===== src/rtl/arb_pkg.sv =====
// Shared definitions for the instruction/data memory-port arbiter.
//   arbState_e : FSM state encoding (IDLE=0, FETCH=1, DATA=2)
//   ADDR_WIDTH : memory address width
//   DATA_WIDTH : memory data width
package arb_pkg;

  localparam int ADDR_WIDTH = 16;
  localparam int DATA_WIDTH = 16;

  typedef enum logic [1:0] {
    IDLE  = 2'd0,
    FETCH = 2'd1,
    DATA  = 2'd2
  } arbState_e;

endpackage


===== src/rtl/addr_sel_mux2.sv =====
// 2:1 address multiplexer feeding the shared memory address bus.
//   sel  : 0 selects in0 (instruction address), 1 selects in1 (data address)
//   in0  : instruction-side address
//   in1  : data-side address
//   y    : selected address
module addr_sel_mux2
  import arb_pkg::*;
(
  input  logic                  sel,
  input  logic [ADDR_WIDTH-1:0] in0,
  input  logic [ADDR_WIDTH-1:0] in1,
  output logic [ADDR_WIDTH-1:0] y
);

  assign y = sel ? in1 : in0;

endmodule


===== src/rtl/mem_port_arbiter.sv =====
// Arbitrates a single memory port between an instruction-fetch requester and
// a data requester. Data normally wins, but after STARVE_MAX consecutive data
// grants with a fetch pending the fetch is forced through. An access that sees
// no mem_ack for MAX_WAIT cycles is aborted and raises a sticky timeout flag.
//   CLK, Reset_n                         : clock, async active-low reset
//   if_req, if_addr                      : fetch request (level) and address
//   if_gnt, if_done, if_rdata            : fetch grant, done pulse, read word
//   dm_req, dm_we, dm_addr, dm_wdata     : data request and command
//   dm_gnt, dm_done, dm_rdata            : data grant, done pulse, read word
//   mem_en, mem_we, mem_addr, mem_wdata  : shared memory command
//   mem_ack, mem_rdata                   : memory completion and read data
//   iord_sel                             : address-mux select (0=fetch, 1=data)
//   timeout                              : sticky access-timeout flag
module mem_port_arbiter
  import arb_pkg::*;
#(
  parameter int STARVE_MAX = 3,
  parameter int MAX_WAIT   = 15
) (
  input  logic                  CLK,
  input  logic                  Reset_n,
  input  logic                  if_req,
  input  logic [ADDR_WIDTH-1:0] if_addr,
  output logic                  if_gnt,
  output logic                  if_done,
  output logic [DATA_WIDTH-1:0] if_rdata,
  input  logic                  dm_req,
  input  logic                  dm_we,
  input  logic [ADDR_WIDTH-1:0] dm_addr,
  input  logic [DATA_WIDTH-1:0] dm_wdata,
  output logic                  dm_gnt,
  output logic                  dm_done,
  output logic [DATA_WIDTH-1:0] dm_rdata,
  output logic                  mem_en,
  output logic                  mem_we,
  output logic [ADDR_WIDTH-1:0] mem_addr,
  output logic [DATA_WIDTH-1:0] mem_wdata,
  input  logic                  mem_ack,
  input  logic [DATA_WIDTH-1:0] mem_rdata,
  output logic                  iord_sel,
  output logic                  timeout
);

  localparam int STARVE_W = $clog2(STARVE_MAX + 1);
  localparam int WAIT_W   = $clog2(MAX_WAIT + 1);

  arbState_e             state;
  arbState_e             nextState;
  logic                  armed;       // blocks grants on the first edge after reset release
  logic [STARVE_W-1:0]   starveCnt;
  logic [WAIT_W-1:0]     waitCnt;
  logic                  busy;
  logic                  starved;
  logic                  waitExpired;
  logic                  grantFetch;
  logic                  grantData;
  logic [ADDR_WIDTH-1:0] ifAddrQ;
  logic [ADDR_WIDTH-1:0] dmAddrQ;
  logic                  dmWeQ;
  logic [DATA_WIDTH-1:0] dmWdataQ;
  logic                  iordSelQ;
  logic                  ifDoneQ;
  logic                  dmDoneQ;
  logic [DATA_WIDTH-1:0] ifRdataQ;
  logic [DATA_WIDTH-1:0] dmRdataQ;
  logic                  timeoutQ;

  assign busy        = (state == FETCH) || (state == DATA);
  assign starved     = (starveCnt == STARVE_W'(STARVE_MAX)) && if_req;
  // Expires on the edge that would make this the MAX_WAIT-th ack-less cycle.
  assign waitExpired = busy && !mem_ack && (waitCnt == WAIT_W'(MAX_WAIT - 1));
  assign grantFetch  = (state == IDLE) && (nextState == FETCH);
  assign grantData   = (state == IDLE) && (nextState == DATA);

  // State register.
  // NOTE: state and every other flop use non-blocking assignments so all
  // registers update together from pre-edge values, regardless of block order.
  always_ff @(posedge CLK or negedge Reset_n) begin
    if (!Reset_n) begin
      state <= IDLE;
    end else begin
      state <= nextState;
    end
  end

  // Next-state logic.
  // NOTE: nextState gets a default before the case so no path leaves it
  // unassigned, which would otherwise infer a latch.
  always_comb begin
    nextState = state;
    unique case (state)
      IDLE: begin
        if (armed) begin
          if (dm_req && !starved) begin
            nextState = DATA;
          end else if (if_req) begin
            nextState = FETCH;
          end
        end
      end
      FETCH, DATA: begin
        if (mem_ack || waitExpired) begin
          nextState = IDLE;
        end
      end
      default: nextState = IDLE;
    endcase
  end

  // Output decode from the current state.
  always_comb begin
    if_gnt    = 1'b0;
    dm_gnt    = 1'b0;
    mem_en    = 1'b0;
    mem_we    = 1'b0;
    mem_wdata = '0;
    unique case (state)
      FETCH: begin
        if_gnt = 1'b1;
        mem_en = 1'b1;
      end
      DATA: begin
        dm_gnt    = 1'b1;
        mem_en    = 1'b1;
        mem_we    = dmWeQ;
        mem_wdata = dmWdataQ;
      end
      default: ;
    endcase
  end

  // Command capture, counters, completion and status registers.
  // NOTE: the datapath registers are reset too, because every output they
  // drive (addresses, read words, iord_sel) must read 0 straight out of reset.
  always_ff @(posedge CLK or negedge Reset_n) begin
    if (!Reset_n) begin
      armed     <= 1'b0;
      starveCnt <= '0;
      waitCnt   <= '0;
      ifAddrQ   <= '0;
      dmAddrQ   <= '0;
      dmWeQ     <= 1'b0;
      dmWdataQ  <= '0;
      iordSelQ  <= 1'b0;
      ifDoneQ   <= 1'b0;
      dmDoneQ   <= 1'b0;
      ifRdataQ  <= '0;
      dmRdataQ  <= '0;
      timeoutQ  <= 1'b0;
    end else begin
      armed <= 1'b1;

      // Command is frozen at grant so the requester may change or drop it.
      if (grantFetch) begin
        ifAddrQ  <= if_addr;
        iordSelQ <= 1'b0;
      end
      if (grantData) begin
        dmAddrQ  <= dm_addr;
        dmWeQ    <= dm_we;
        dmWdataQ <= dm_wdata;
        iordSelQ <= 1'b1;
      end

      // Counts data grants that overtook a pending fetch.
      if (!if_req || grantFetch) begin
        starveCnt <= '0;
      end else if (grantData && (starveCnt != STARVE_W'(STARVE_MAX))) begin
        starveCnt <= starveCnt + 1'b1;
      end

      if (busy && !mem_ack) begin
        waitCnt <= waitCnt + 1'b1;
      end else begin
        waitCnt <= '0;
      end

      ifDoneQ <= (state == FETCH) && mem_ack;
      dmDoneQ <= (state == DATA) && mem_ack;
      if ((state == FETCH) && mem_ack) begin
        ifRdataQ <= mem_rdata;
      end
      if ((state == DATA) && mem_ack) begin
        dmRdataQ <= mem_rdata;
      end

      if (waitExpired) begin
        timeoutQ <= 1'b1;
      end
    end
  end

  addr_sel_mux2 u_addr_sel_mux2 (
    .sel (iordSelQ),
    .in0 (ifAddrQ),
    .in1 (dmAddrQ),
    .y   (mem_addr)
  );

  assign iord_sel = iordSelQ;
  assign if_done  = ifDoneQ;
  assign dm_done  = dmDoneQ;
  assign if_rdata = ifRdataQ;
  assign dm_rdata = dmRdataQ;
  assign timeout  = timeoutQ;

endmodule


===== config.mk =====
export PLATFORM = ihp-sg13g2
export DESIGN_NAME = mem_port_arbiter
export DESIGN_NICKNAME = d
export VERILOG_FILES = /design/src/rtl/arb_pkg.sv /design/src/rtl/addr_sel_mux2.sv /design/src/rtl/mem_port_arbiter.sv
export SDC_FILE = /design/constraint.sdc
export NUM_CORES = 1
export LEC_CHECK = 0
export ABC_AREA = 1
export BUFFER_PORTS_ARGS = -buffer_cell sg13g2_buf_2
export CAP_MARGIN = 25
export CORE_UTILIZATION = 47
export CTS_CLUSTER_DIAMETER = 50
export DETAILED_ROUTE_END_ITERATION = 8
export GPL_TIMING_DRIVEN = 0
export PLACE_DENSITY = 0.77
export REMOVE_ABC_BUFFERS = 1
export SYNTH_ARGS = -nofsm -noshare
export SYNTH_HDL_FRONTEND = slang
export SYNTH_HIERARCHICAL = 1
export SYNTH_SLANG_ARGS = --single-unit
export TNS_END_PERCENT = 30

===== constraint.sdc =====
create_clock -name CLK -period 0.9 [get_ports CLK]
set_input_delay 0.18 -clock CLK [delete_from_list [all_inputs] [get_ports CLK]]
set_output_delay 0.18 -clock CLK [all_outputs]
set_load 0.05 [all_outputs]

# --- After elaboration in Yosys (flattened, before gate mapping) ---
# Cells that the tools add are included.
# Widths: inputs -> output; s select.
totals:
  regBits: 94
  word_cells: 58
classes:
  add_sub_neg: 2
  eq_ne: 7
  muxes: 16
  reduce_logical: 19
ops:
  columns: ["operator", "n"]
  rows:
  - ["$mux 16", 2]
  - ["$mux 2", 6]
  - ["$logic_and 1x1->1", 9]
  - ["$eq 2x2->1 const B", 3]
  - ["$mux 1", 6]
  - ["$add 4x1->4 const B", 1]
  - ["$eq 2x1->1 const B", 2]
  - ["$eq 4x4->1 const B", 1]
  - ["$mux 4", 1]
  - ["$pmux 2 s2", 1]
  - ["$reduce_bool 2->1", 2]
  - ["$logic_not 1->1", 3]
  - ["$logic_or 1x1->1", 3]
  - ["$add 2x1->2 const B", 1]
  - ["$logic_not 2->1", 1]
  - ["$ne 2x2->1 const B", 1]
  - ["$reduce_or 2->1", 1]

# --- Longest topological paths before layout ---
# Gate-level depths: netlist of the first run.
depth:
  word_depth: 12
  ltp_mapped: 7

# --- By module ---
# The synthesis of the first run kept the hierarchy.
by_module_without_submodules:
  columns: ["module", "instances", "cells_each", "area_per_inst_um2"]
  rows:
  - ["mem_port_arbiter", 1, 304, 6900.2]
  - ["addr_sel_mux2", 1, 52, 569.7]

# --- Least setup slack after synthesis of the first run ---
# No wires, ideal clock.
synth_timing:
  kind: "flip-flop to output port"
  startpoint: "reg state[0]"
  endpoint: "out mem_wdata[10]"
  arrival_ps: 930
  path_slack_ps: -210
  path_stages_with_launch: 6
  path_buffers: 2
  path_cell_list: "dfrbpq_1 inv_1 nand2_1 buf_1 buf_1 nor2b_1"
synth_via:
  elab_chain_len: 2
synth_lines:
  columns: ["item", "line", "text"]
  rows:
  - ["from (decl)", "mem_port_arbiter.sv:47", "arbState_e state;"]
  - ["from (signal assigned)", "mem_port_arbiter.sv:82", "state <= nextState;"]
  - ["$eq 2x2->1", "mem_port_arbiter.sv:117", "unique case (state)"]
  - ["$mux 16", "mem_port_arbiter.sv:117", null]
  - ["to (decl)", "mem_port_arbiter.sv:37", "output logic [DATA_WIDTH-1:0] mem_wdata,"]
# No other way between the ends.

# --- Worst setup path after layout of the first run ---
layout_timing:
  startpoint: "reg iordSelQ (netlist: iord_sel)"
  endpoint: "out mem_addr[4]"
layout_via:
  elab_chain_len: 1
layout_lines:
  columns: ["item", "line", "text"]
  rows:
  - ["from (decl)", "mem_port_arbiter.sv:61", "logic iordSelQ;"]
  - ["from (signal assigned)", "mem_port_arbiter.sv:144", "iordSelQ <= 1'b0;"]
  - ["from (signal assigned)", "mem_port_arbiter.sv:156", "iordSelQ <= 1'b0;"]
  - ["from (signal assigned)", "mem_port_arbiter.sv:162", "iordSelQ <= 1'b1;"]
  - ["$mux 16", "addr_sel_mux2.sv:15", "assign y = sel ? in1 : in0;"]
  - ["to (decl)", "mem_port_arbiter.sv:36", "output logic [ADDR_WIDTH-1:0] mem_addr,"]
# No other way between the ends.

==> qor.csv, run 1 <==
metric;value;unit
min-delay-start;mem_rdata[11];
p_leak;385.7;nW
yosysUniqueCellTypes;25;
setup_slack;-0.2857;ns
num_io_pins;142;
worstPathMaxFanout;8;
power.total;16.59;mW
clk_pin_slew_worst_paths;0.04;ns
power_density;1493;nW/um^2
r2r_slack;-0.25;ns
tightest_slew;0.2364;ns
reg2reg_depth;8;
core;15210;sq um
routed_wl;17470;um
routedWlPerCell;30.71;um
tap-cell-count;0;
worstPathArrival;1.01;ns
port_buffers;141;
grt_max_degree;17;
antenna_left;0;
grt_first_pass_wirelength;25810;um
grt_pass1_vias;3406;
r2r-start;state[0]$_DFF_PN0_;
finalCritPeriodShare;1.317;
vias;3210;
drive_above_1_share;0.5378;
drv_cap;0;
fill_cells;606;
startpoint_type;flip-flop;
initial_core_util;0.4911;
path_buf_inv;5;
synth_flop_cell;dfrbpq_1;
rsz0062_at_grt;yes;
clock_power_share;0.143;
cp_top_family;buffers and inverters;
drtPass1Iterations;4;
rows;32;
cts_buffers;17;
worstReg2RegEnd;dmAddrQ[1]$_DFFE_PN0P_;
switchingPower;4.815;mW
critPathSlowestCell;dfrbpq_2;
synth_area_per_cell;20.98;sq um
cts_tree;done;
place.gp.congestion;0.5385;
antenna_found_initial;0;
vdd_drop_max;0.03602;V
die-width;161.1;um
layout_common_cells;buf_2 (93), dfrbpq_1 (89), buf_8 (76);
p_comb_frac;0.379;
syn_to_final_growth;48.68;%
skew;0.004827;ns
cp_cell_sequence;buf_8 -> inv_16 -> buf_16 -> buf_16 -> nand2_2 -> nand2_2 -> buf_8;
clock-sinks;94;
vias_per_cell;5.641;
drc_errors;0;
insertedDiodeCount;0;
dieArea;25940;sq um
track_usage;0.08947;
p_sw_frac;0.2903;
critPathCaptureType;output pin;
drv_fanout;1;
synth.cell_area;7470;sq um
required;0.72;ns
dpl.hpwl;12420;um
max-slew-margin-rel;0.9057;
whs_path_depth;3;
internal_power;11.77;mW
cts-root-buf;buf_4;
drv_slew;0;
layout_commonest_cell;buf_2;
yosysWarnings;4;
grt_overflow_total;0;
nNetsFinal;639;
outcome;complete, but fails checks;
synth-seq-cells;94;
hold_path.class;input port to flip-flop;
crit_type;flip-flop to output pin;
min_to;if_rdata[11]$_DFFE_PN0P_;
max_freq;843.4;MHz
drtIter0Drc;143;
clk_latency;0.33;ns
violations;max-fanout violations, negative setup slack;
seqPwrFrac;0.478;
syn_inst;356;
fin_crit;1.186;ns
slowest_delay;0.21;ns
die_h;161.1;um
final-hold-violation-count;0;
fin_util;0.7301;
h-tree-depth;4;
cts_buffer_depth;2;
setup_viol;125;
ys_seq_area_frac;0.6165;
==> metal layers <==
layer   wire length [um]  up-vias  part of all wire  global-route usage
Metal1                 -     1649                 -                   -
Metal2             10610     1509              0.61              0.2533
Metal3              6625       52              0.38              0.1200
Metal4               234        0             0.013           0.0006967
Metal5                 0        -                 0                   0
==> tightest hold or removal path, stage by stage <==
cell,delay (ns)
buf_2,0.06
inv_1,0.04
a21oi_1,0.05
==> cells by family (layout without fill, tap and decap cells) <==
| family | Yosys count | after routing | synth area share |
|---|---|---|---|
| AND/OR/NAND/NOR | 130 | 130 | 0.1462 |
| multiplexers | 49 | 49 | 0.1207 |
| flip-flops | 94 | 94 | 0.6165 |
| other | 1 | 1 | 0.0009716 |
| buffers and inverters | 45 | 258 | 0.06923 |
| AO/OA/AOI/OAI | 35 | 35 | 0.04251 |
| XOR/XNOR | 2 | 2 | 0.003886 |
==> power by group through the flow <==
| stage | clock (mW) | sequential [mW] | combinational [mW] |
|---|---|---|---|
| 6_report | 2.37 | 7.93 | 6.28 |
| 5_1_grt | 2.58 | 8.04 | 6.57 |
| 4_1_cts | 2.42 | 7.85 | 5.47 |
| 3_5_place_dp | 0 | 7.87 | 4.42 |
| 3_3_place_gp | 0 | 7.89 | 4.23 |
| 2_1_floorplan | 0 | 8.83 | 2.00 |
==> cell usage after synthesis (4+ instances only) <==
library cell	number	area (sq um)
dfrbpq_1	94	4605
inv_1	27	147.0
buf_2	5	45.36
a21oi_1	34	308.4
mux2_2	7	139.7
nor2_1	38	275.8
buf_8	5	117.9
mux2_1	42	762.0
nand3_1	4	36.29
nor2b_1	19	172.4
nand2_2	21	228.6
nand2_1	38	275.8
==> flip-flops by register name, indices dropped and copies added (netlist names), 2 cells and up <==
register,count
starveCnt,2
dmAddrQ,16
ifAddrQ,16
dm_rdata,16
waitCnt,4
state,2
if_rdata,16
dmWdataQ,16
==> timing repair <==
item	CTS	global route
endpoints found under the setup margin	143	158
hold buffers	0	1
endpoints found under the hold margin	0	1
pin swaps	5	13
setup buffers	20	12
resized for setup	182	99
==> how the worst max path moves through the flow <==
stage	from	end	slack [ns]	cells past startpoint
3_3_place_gp	dm_req	dmAddrQ[15]$_DFFE_PN0P_	-1.54	5
4_1_cts	state[0]$_DFF_PN0_	mem_wdata[2]	-0.29	5
2_1_floorplan	state[0]$_DFF_PN0_	starveCnt[0]$_DFFE_PN0P_	-0.92	4
3_5_place_dp	iord_sel$_DFFE_PN0P_	mem_addr[10]	-0.56	7
5_1_grt	iord_sel$_DFFE_PN0P_	mem_addr[4]	-0.36	7
6_report	iord_sel$_DFFE_PN0P_	mem_addr[4]	-0.29	7
==> final cells by class <==
type                            instances  area (sq um)  area share
Timing Repair Buffer                  211          3284      0.2957
Multi-Input combinational cell        216          2593      0.2335
Clock inverter                          2         10.89   0.0009802
Inverter                               28         205.0     0.01846
Tie cell                                1         7.258   0.0006535
Clock buffer                           17         391.9     0.03529
Sequential cell                        94          4614      0.4155
==> per-stage QoR <==
step	cell area, sq um	setup slack, ns	hold WS, ns	instances	TNS (ns)
floorplan	7134	-0.9215	0.2579	339	-46.53
global placement	8413	-1.542	0.2733	480	-141.76
detailed placement	8733	-0.5553	0.2829	524	-49.63
CTS	10420	-0.2861	0.01109	561	-15.76
global route	11110	-0.3598	0.004693	569	-29.84
finish	11110	-0.2857	0.03194	569	-21.68
(Power assumes the default switching activity.)
==> run 2: changes to the inputs <==
Settings changed: REMOVE_ABC_BUFFERS 1 to unset.
==> run 2 against run 1 <==
  * The run still ends with max-fanout violations, negative setup slack unresolved
  * Clock skew grew 0.0096 ns
  * Fmax down 8.6%
  * Via count is 16% higher
  * Wire length increased by 18%
  * Critical path depth up 1
  * Worst setup slack lost 0.11 ns
  * Largest power group unchanged
==> qor.csv, run 2 (synthesis results as in run 1) <==
metric;value;unit;change
port_buffers;141;;unchanged
syn_to_final_growth;63.47;%;
vdd_drop_max;0.03406;V;-5.5%
clk_latency;0.35;ns;+0.02 ns
r2r-start;state[0]$_DFF_PN0_;;
clock-sinks;94;;unchanged
power_density;1429;nW/um^2;-4.3%
reg2reg_depth;13;;+5
r2r_slack;-0.36;ns;-0.11 ns
power.total;17.45;mW;+5.2%
worstReg2RegEnd;iord_sel$_DFFE_PN0P_;;
path_buf_inv;6;;+1
max-slew-margin-rel;0.9018;;-0.003928
crit_cells;8;;+1
drc_errors;0;;unchanged
critPathSlowestCell;dfrbpq_2;;
rsz0062_at_grt;yes;;
initial_core_util;0.4911;;unchanged
fin_crit;1.297;ns;+0.1111 ns
drv_fanout;1;;unchanged
fin_util;0.8027;;+0.07264
endpoint;mem_wdata[13];;
required;0.72;ns;about the same
violations;max-fanout violations, negative setup slack;;
h-tree-depth;4;;unchanged
worstPathMaxFanout;8;;unchanged
drv_cap;0;;unchanged
max_freq;771.2;MHz;-8.6%
skew;0.01442;ns;+0.009589 ns
hold_path.class;input port to flip-flop;;
cts_tree;done;;
routedWlPerCell;32.26;um;+5.1%
final-hold-violation-count;0;;unchanged
die_h;161.1;um;unchanged
drtPass1Iterations;4;;unchanged
drive_above_1_share;0.4656;;-0.07216
outcome;complete, but fails checks;;
grt_pass1_vias;3549;;+4.2%
p_leak;346.4;nW;-10%
worstPathArrival;1.12;ns;+0.11 ns
insertedDiodeCount;0;;unchanged
startpoint_type;flip-flop;;
vias;3709;;+16%
core;15210;sq um;unchanged
place.gp.congestion;0.5350;;-0.65%
cp_top_family;buffers and inverters;;
dpl.hpwl;12850;um;+3.5%
grt_max_degree;17;;unchanged
crit_start;state[0]$_DFF_PN0_;;
cts_buffers;17;;unchanged
antenna_left;0;;unchanged
routed_wl;20650;um;+18%
dp_cells;529;;+0.95%
layout_commonest_cell;buf_2;;
track_usage;0.09058;;+0.001103
cp_cell_sequence;inv_2 -> nand2_2 -> buf_8 -> buf_16 -> buf_16 -> buf_16 -> nor2b_2 -> buf_8;;
slowest_delay;0.19;ns;-0.02 ns
layout.cells.non_filler;640;;+12%
holdWs;0.02993;ns;-0.002010 ns
rows;32;;unchanged
setup_slack;-0.3967;ns;-0.1111 ns
finalCritPeriodShare;1.441;;+0.1234
layout_common_cells;buf_2 (89), dfrbpq_1 (86), buf_8 (79);;
fin_tns_setup;-27.13;ns;-5.450 ns
grt_first_pass_wirelength;25880;um;+0.28%
tap-cell-count;0;;unchanged
vias_per_cell;5.795;;+2.7%
clk_pin_slew_worst_paths;0.04;ns;about the same
drv_slew;0;;unchanged
tightest_slew;0.2462;ns;+0.009848 ns
cts-root-buf;buf_4;;
cts_buffer_depth;2;;unchanged
grt_overflow_total;0;;unchanged
critPathCaptureType;output pin;;
nNetsFinal;697;;+9.1%
setup_viol;128;;+2.4%
dieArea;25940;sq um;unchanged
num_io_pins;142;;unchanged
die-width;161.1;um;unchanged
drtIter0Drc;233;;+63%
antenna_found_initial;0;;unchanged
synth_nets;426;;
crit_type;flip-flop to output pin;;
cpMostUsedCell;buf_16;;
run 2: cell types whose count changed in the layout (fill, tap and decap cells not counted), moves of 3 or more:
cell,previous run,this run
a21oi_1,21,33
a21oi_2,13,1
buf_1,26,50
buf_16,12,20
buf_2,93,89
buf_4,20,24
buf_8,76,79
dfrbpq_1,89,86
dfrbpq_2,5,8
dlygate4sd3_1,1,37
inv_2,3,6
nor2_1,27,38
nor2_2,14,3
run 2: how the worst min path moves through the flow:
stage,cells past startpoint,to,from
after floorplan,1,waitCnt[0]$_DFF_PN0_,waitCnt[0]$_DFF_PN0_
after global placement,1,waitCnt[0]$_DFF_PN0_,waitCnt[0]$_DFF_PN0_
after detailed placement,1,timeout$_DFFE_PN0P_,timeout$_DFFE_PN0P_
after CTS,3,if_rdata[10]$_DFFE_PN0P_,mem_rdata[10]
after global routing,2,dmWdataQ[15]$_DFFE_PN0P_,dm_wdata[15]
final,3,if_rdata[8]$_DFFE_PN0P_,mem_rdata[8]
run 2: cell type report:
cell class	instances	area, sq um
clock inverters	2	10.89
fillers	509	3001
inverters	28	192.3
clock buffers	30	486.3
flip-flops and latches	94	4619
plain buffers	15	424.6
repair buffers	254	3983
tie cells	1	7.258
multi-input cells	216	2488
run 2: repair_timing:
item	CTS	global route
hold buffers	1	36
cloned	0	0
setup buffers	30	16
gates resized for setup	151	104
setup endpoints to repair	123	162
hold endpoints to repair	1	41
pin swaps	5	4
run 2: worst min-delay path, cell delays in order:
cell	delay, ns
buf_2	0.06
inv_1	0.04
a21oi_1	0.05
run 2: stage by stage:
stage / worst slack (ns) / cell area (sq um)
5_1_grt: -0.5060 / 12210
3_5_place_dp: -0.6774 / 9030
4_1_cts: -0.3743 / 10830
3_3_place_gp: -0.6576 / 8798
2_1_floorplan: -0.1552 / 7519
6_report: -0.3967 / 12210
run 2: where the power goes:
part	internal (mW)	switching, mW	total, mW
combinational	3.51	3.32	6.84
sequential	7.37	0.606	7.98
clock	1.51	1.12	2.63
run 2: metal layers:
layer	wire (um)	track usage
Metal5	0	0
Metal4	922	0
Metal3	7380	0.1267
Metal2	12350	0.2503
==> run 3: changes to the inputs <==
Settings changed: CTS_CLUSTER_DIAMETER 50 to 150, SYNTH_HIERARCHICAL 1 to unset.
==> run 3 against run 2 <==
  * The run still ends with max-fanout violations, negative setup slack unresolved
  * Wire length decreased by 9.4%
  * Register-to-register slack improved by 0.04 ns
  * Combinational power decreased by 15%
  * Flip-flop and latch count unchanged
  * Critical path depth unchanged
  * Power decreased by 7.4%
  * Count of clock-buffer cells in the layout decreased by 1
  * Non-clock buffer count decreased by 28
  * Global-route usage increased by 0.27 points
  * Die area increased by 1.0%
  * Critical path type unchanged
==> qor.csv, run 3 <==
metric;value;unit;change
skew;0.003865;ns;-0.01055 ns
yosysMostFrequentCell;dfrbpq_1;;
synth_top_area_frac;0.6083;;-0.008127
hold_path.class;input port to flip-flop;;
vias;3660;;-1.3%
nNetsFinal;738;;+5.9%
num_io_pins;142;;unchanged
place.gp.congestion;0.5367;;+0.32%
ys_seq_area_frac;0.6083;;-0.008127
antenna_found_initial;0;;unchanged
tightest_slew;0.2439;ns;-0.002370 ns
synth_nets;498;;+17%
setup_viol;128;;unchanged
initial_core_util;0.4807;;-0.01035
crit_type;flip-flop to output pin;;
drv_fanout;1;;unchanged
required;0.72;ns;about the same
startpoint_type;flip-flop;;
syn_inst;428;;+20%
yosysWarnings;1;;-3
rsz0062_at_grt;yes;;
violations;max-fanout violations, negative setup slack;;
drt-metal2-wl;10470;um;-15%
core;15750;sq um;+3.5%
clock-sinks;94;;unchanged
track_usage;0.09326;;+0.002686
clk_latency;0.33;ns;-0.02 ns
layout_commonest_cell;buf_2;;
yosysUniqueCellTypes;21;;-16%
drv_cap;0;;unchanged
clk_pin_slew_worst_paths;0.04;ns;about the same
power_density;1405;nW/um^2;-1.7%
die_h;161.9;um;+0.52%
worstPathArrival;1.09;ns;-0.03 ns
grt_overflow_total;0;;unchanged
cts_buffers;17;;unchanged
r2r_slack;-0.32;ns;+0.04 ns
die-width;161.9;um;+0.52%
fin_crit;1.273;ns;-0.02333 ns
cts_tree;done;;
cts_buffer_depth;2;;unchanged
routed_wl;18720;um;-9.4%
max_freq;785.3;MHz;+1.8%
critPathCaptureType;output pin;;
insertedDiodeCount;0;;unchanged
holdWs;0.01775;ns;-0.01218 ns
tap-cell-count;0;;unchanged
max-slew-margin-rel;0.9027;;+0.0009450
outcome;complete, but fails checks;;
synthTopCellsByArea;dfrbpq_1 (61%), o21ai_1 (6.2%), nand2_1 (5.7%);;
synth-seq-cells;94;;unchanged
worstPathMaxFanout;8;;unchanged
rows;33;;+3.1%
setup_slack;-0.3734;ns;+0.02333 ns
wl_metal4;289;um;-69%
final-hold-violation-count;0;;unchanged
dp_cells;604;;+14%
vdd_drop_max;0.03068;V;-9.9%
drc_errors;0;;unchanged
finalCritPeriodShare;1.415;;-0.02593
port_buffers;141;;unchanged
h-tree-depth;4;;unchanged
synth.cell_area;7570;sq um;+1.3%
synth_area_per_cell;17.69;sq um;-16%
cts-root-buf;buf_4;;
dpl.hpwl;13030;um;+1.4%
antenna_left;0;;unchanged
p_leak;392.8;nW;+13%
drtIter0Drc;178;;-24%
layout.cells.non_filler;680;;+6.3%
grt_pass1_vias;3911;;+10%
drive_above_1_share;0.4324;;-0.03327
synth_flop_cell;dfrbpq_1;;
routedWlPerCell;27.52;um;-15%
layout_common_cells;buf_2 (103), dfrbpq_1 (89), inv_1 (77), buf_8 (77), nand2_1 (57);;
drv_slew;0;;unchanged
drtPass1Iterations;4;;unchanged
grt_max_degree;17;;unchanged
route.metal3.wl;7954;um;+7.8%
syn_to_final_growth;51.97;%;
dieArea;26210;sq um;+1.0%
yosys-top-cells-count;dfrbpq_1 (94), inv_1 (76), nand2_1 (59);;
grt_first_pass_wirelength;27560;um;+6.5%
synth_area_leader_cell;dfrbpq_1;;
vias_per_cell;5.382;;-7.1%
[run 3: cell count changes after synthesis, moves of 3 or more]
cell and change:
a21oi_1 -14, a21oi_2 +15, buf_16 -3, buf_2 +3, buf_8 +3, inv_1 +49
mux2_1 -26, mux2_2 -7, nand2_1 +21, nand2_2 -20, nor2_2 +6, o21ai_1 +51
[run 3: cell type report]
cell class | count | area, sq um
tie | 1 | 7.258
buffer | 19 | 377.4
fill | 649 | 4244
clock inverter | 2 | 10.89
inverter | 78 | 437.3
clock buffer | 29 | 479.0
sequential | 94 | 4614
multi-input combinational | 235 | 2366
timing repair buffer | 222 | 3211
[run 3: path summary, 6_finish.rpt]
kind                                          from                       to  cells past startpoint
min in group asynchronous                  Reset_n        dmWeQ$_DFFE_PN0P_                      3
max in group asynchronous                  Reset_n  dmAddrQ[11]$_DFFE_PN0P_                      5
min                                     if_addr[3]   ifAddrQ[3]$_DFFE_PN0P_                      3
min reg2reg                dmWdataQ[3]$_DFFE_PN0P_  dmWdataQ[3]$_DFFE_PN0P_                      2
max                             state[1]$_DFF_PN0_             mem_wdata[5]                      8
max reg2reg                     state[1]$_DFF_PN0_   dmAddrQ[8]$_DFFE_PN0P_                     10
[run 3: per-stage QoR]
| step | setup slack, ns | setup TNS, ns | utilization | area [sq um] | power [mW] |
|---|---|---|---|---|---|
| floorplan | -0.1827 | -8.379 | - | 7691 | 10.75 |
| global placement | -0.6681 | -64.88 | 0.5697 | 8970 | 11.99 |
| detailed placement | -0.5904 | -43.45 | 0.5858 | 9224 | 12.14 |
| CTS | -0.3864 | -22.93 | 0.6937 | 10920 | 15.64 |
| global route | -0.4463 | -39.00 | 0.7305 | 11500 | 16.73 |
| finish | -0.3734 | -29.72 | 0.7305 | 11500 | 16.16 |
[run 3: logic make-up (layout without fill, tap and decap cells)]
kind of cell,after synthesis,in the layout,share of synthesized area
buffers and inverters,98,350,0.09875
other,1,1,0.0009588
AND/OR/NAND/NOR,132,132,0.1385
AO/OA/AOI/OAI,87,87,0.1151
multiplexers,16,16,0.03835
flip-flops,94,94,0.6083
[run 3: power breakdown]
group	internal [mW]	switching, mW
Clock	1.50	1.08
Sequential	7.29	0.482
Combinational	2.71	3.10
Total	11.5	4.66
[run 3: what timing repair did]
action | CTS | global route
endpoints found under the hold margin | 0 | 13
resized for setup | 155 | 47
setup buffers | 30 | 9
pin swaps | 9 | 5
endpoints found under the setup margin | 132 | 160
hold buffers | 0 | 13
[run 3: worst max-delay path, stage by stage (launching register included)]
cell      delay [ns]
dfrbpq_2        0.20
inv_4           0.03
nor2_2          0.07
inv_4           0.05
buf_16          0.08
buf_16          0.07
buf_16          0.07
nor2b_2         0.08
buf_8           0.11
[run 3: metal layers]
layer / GRT usage / part of all wire
Metal3: 0.1445 / 0.42
Metal2: 0.2388 / 0.56
Metal4: 0.0005191 / 0.015
Metal5: 0 / 0
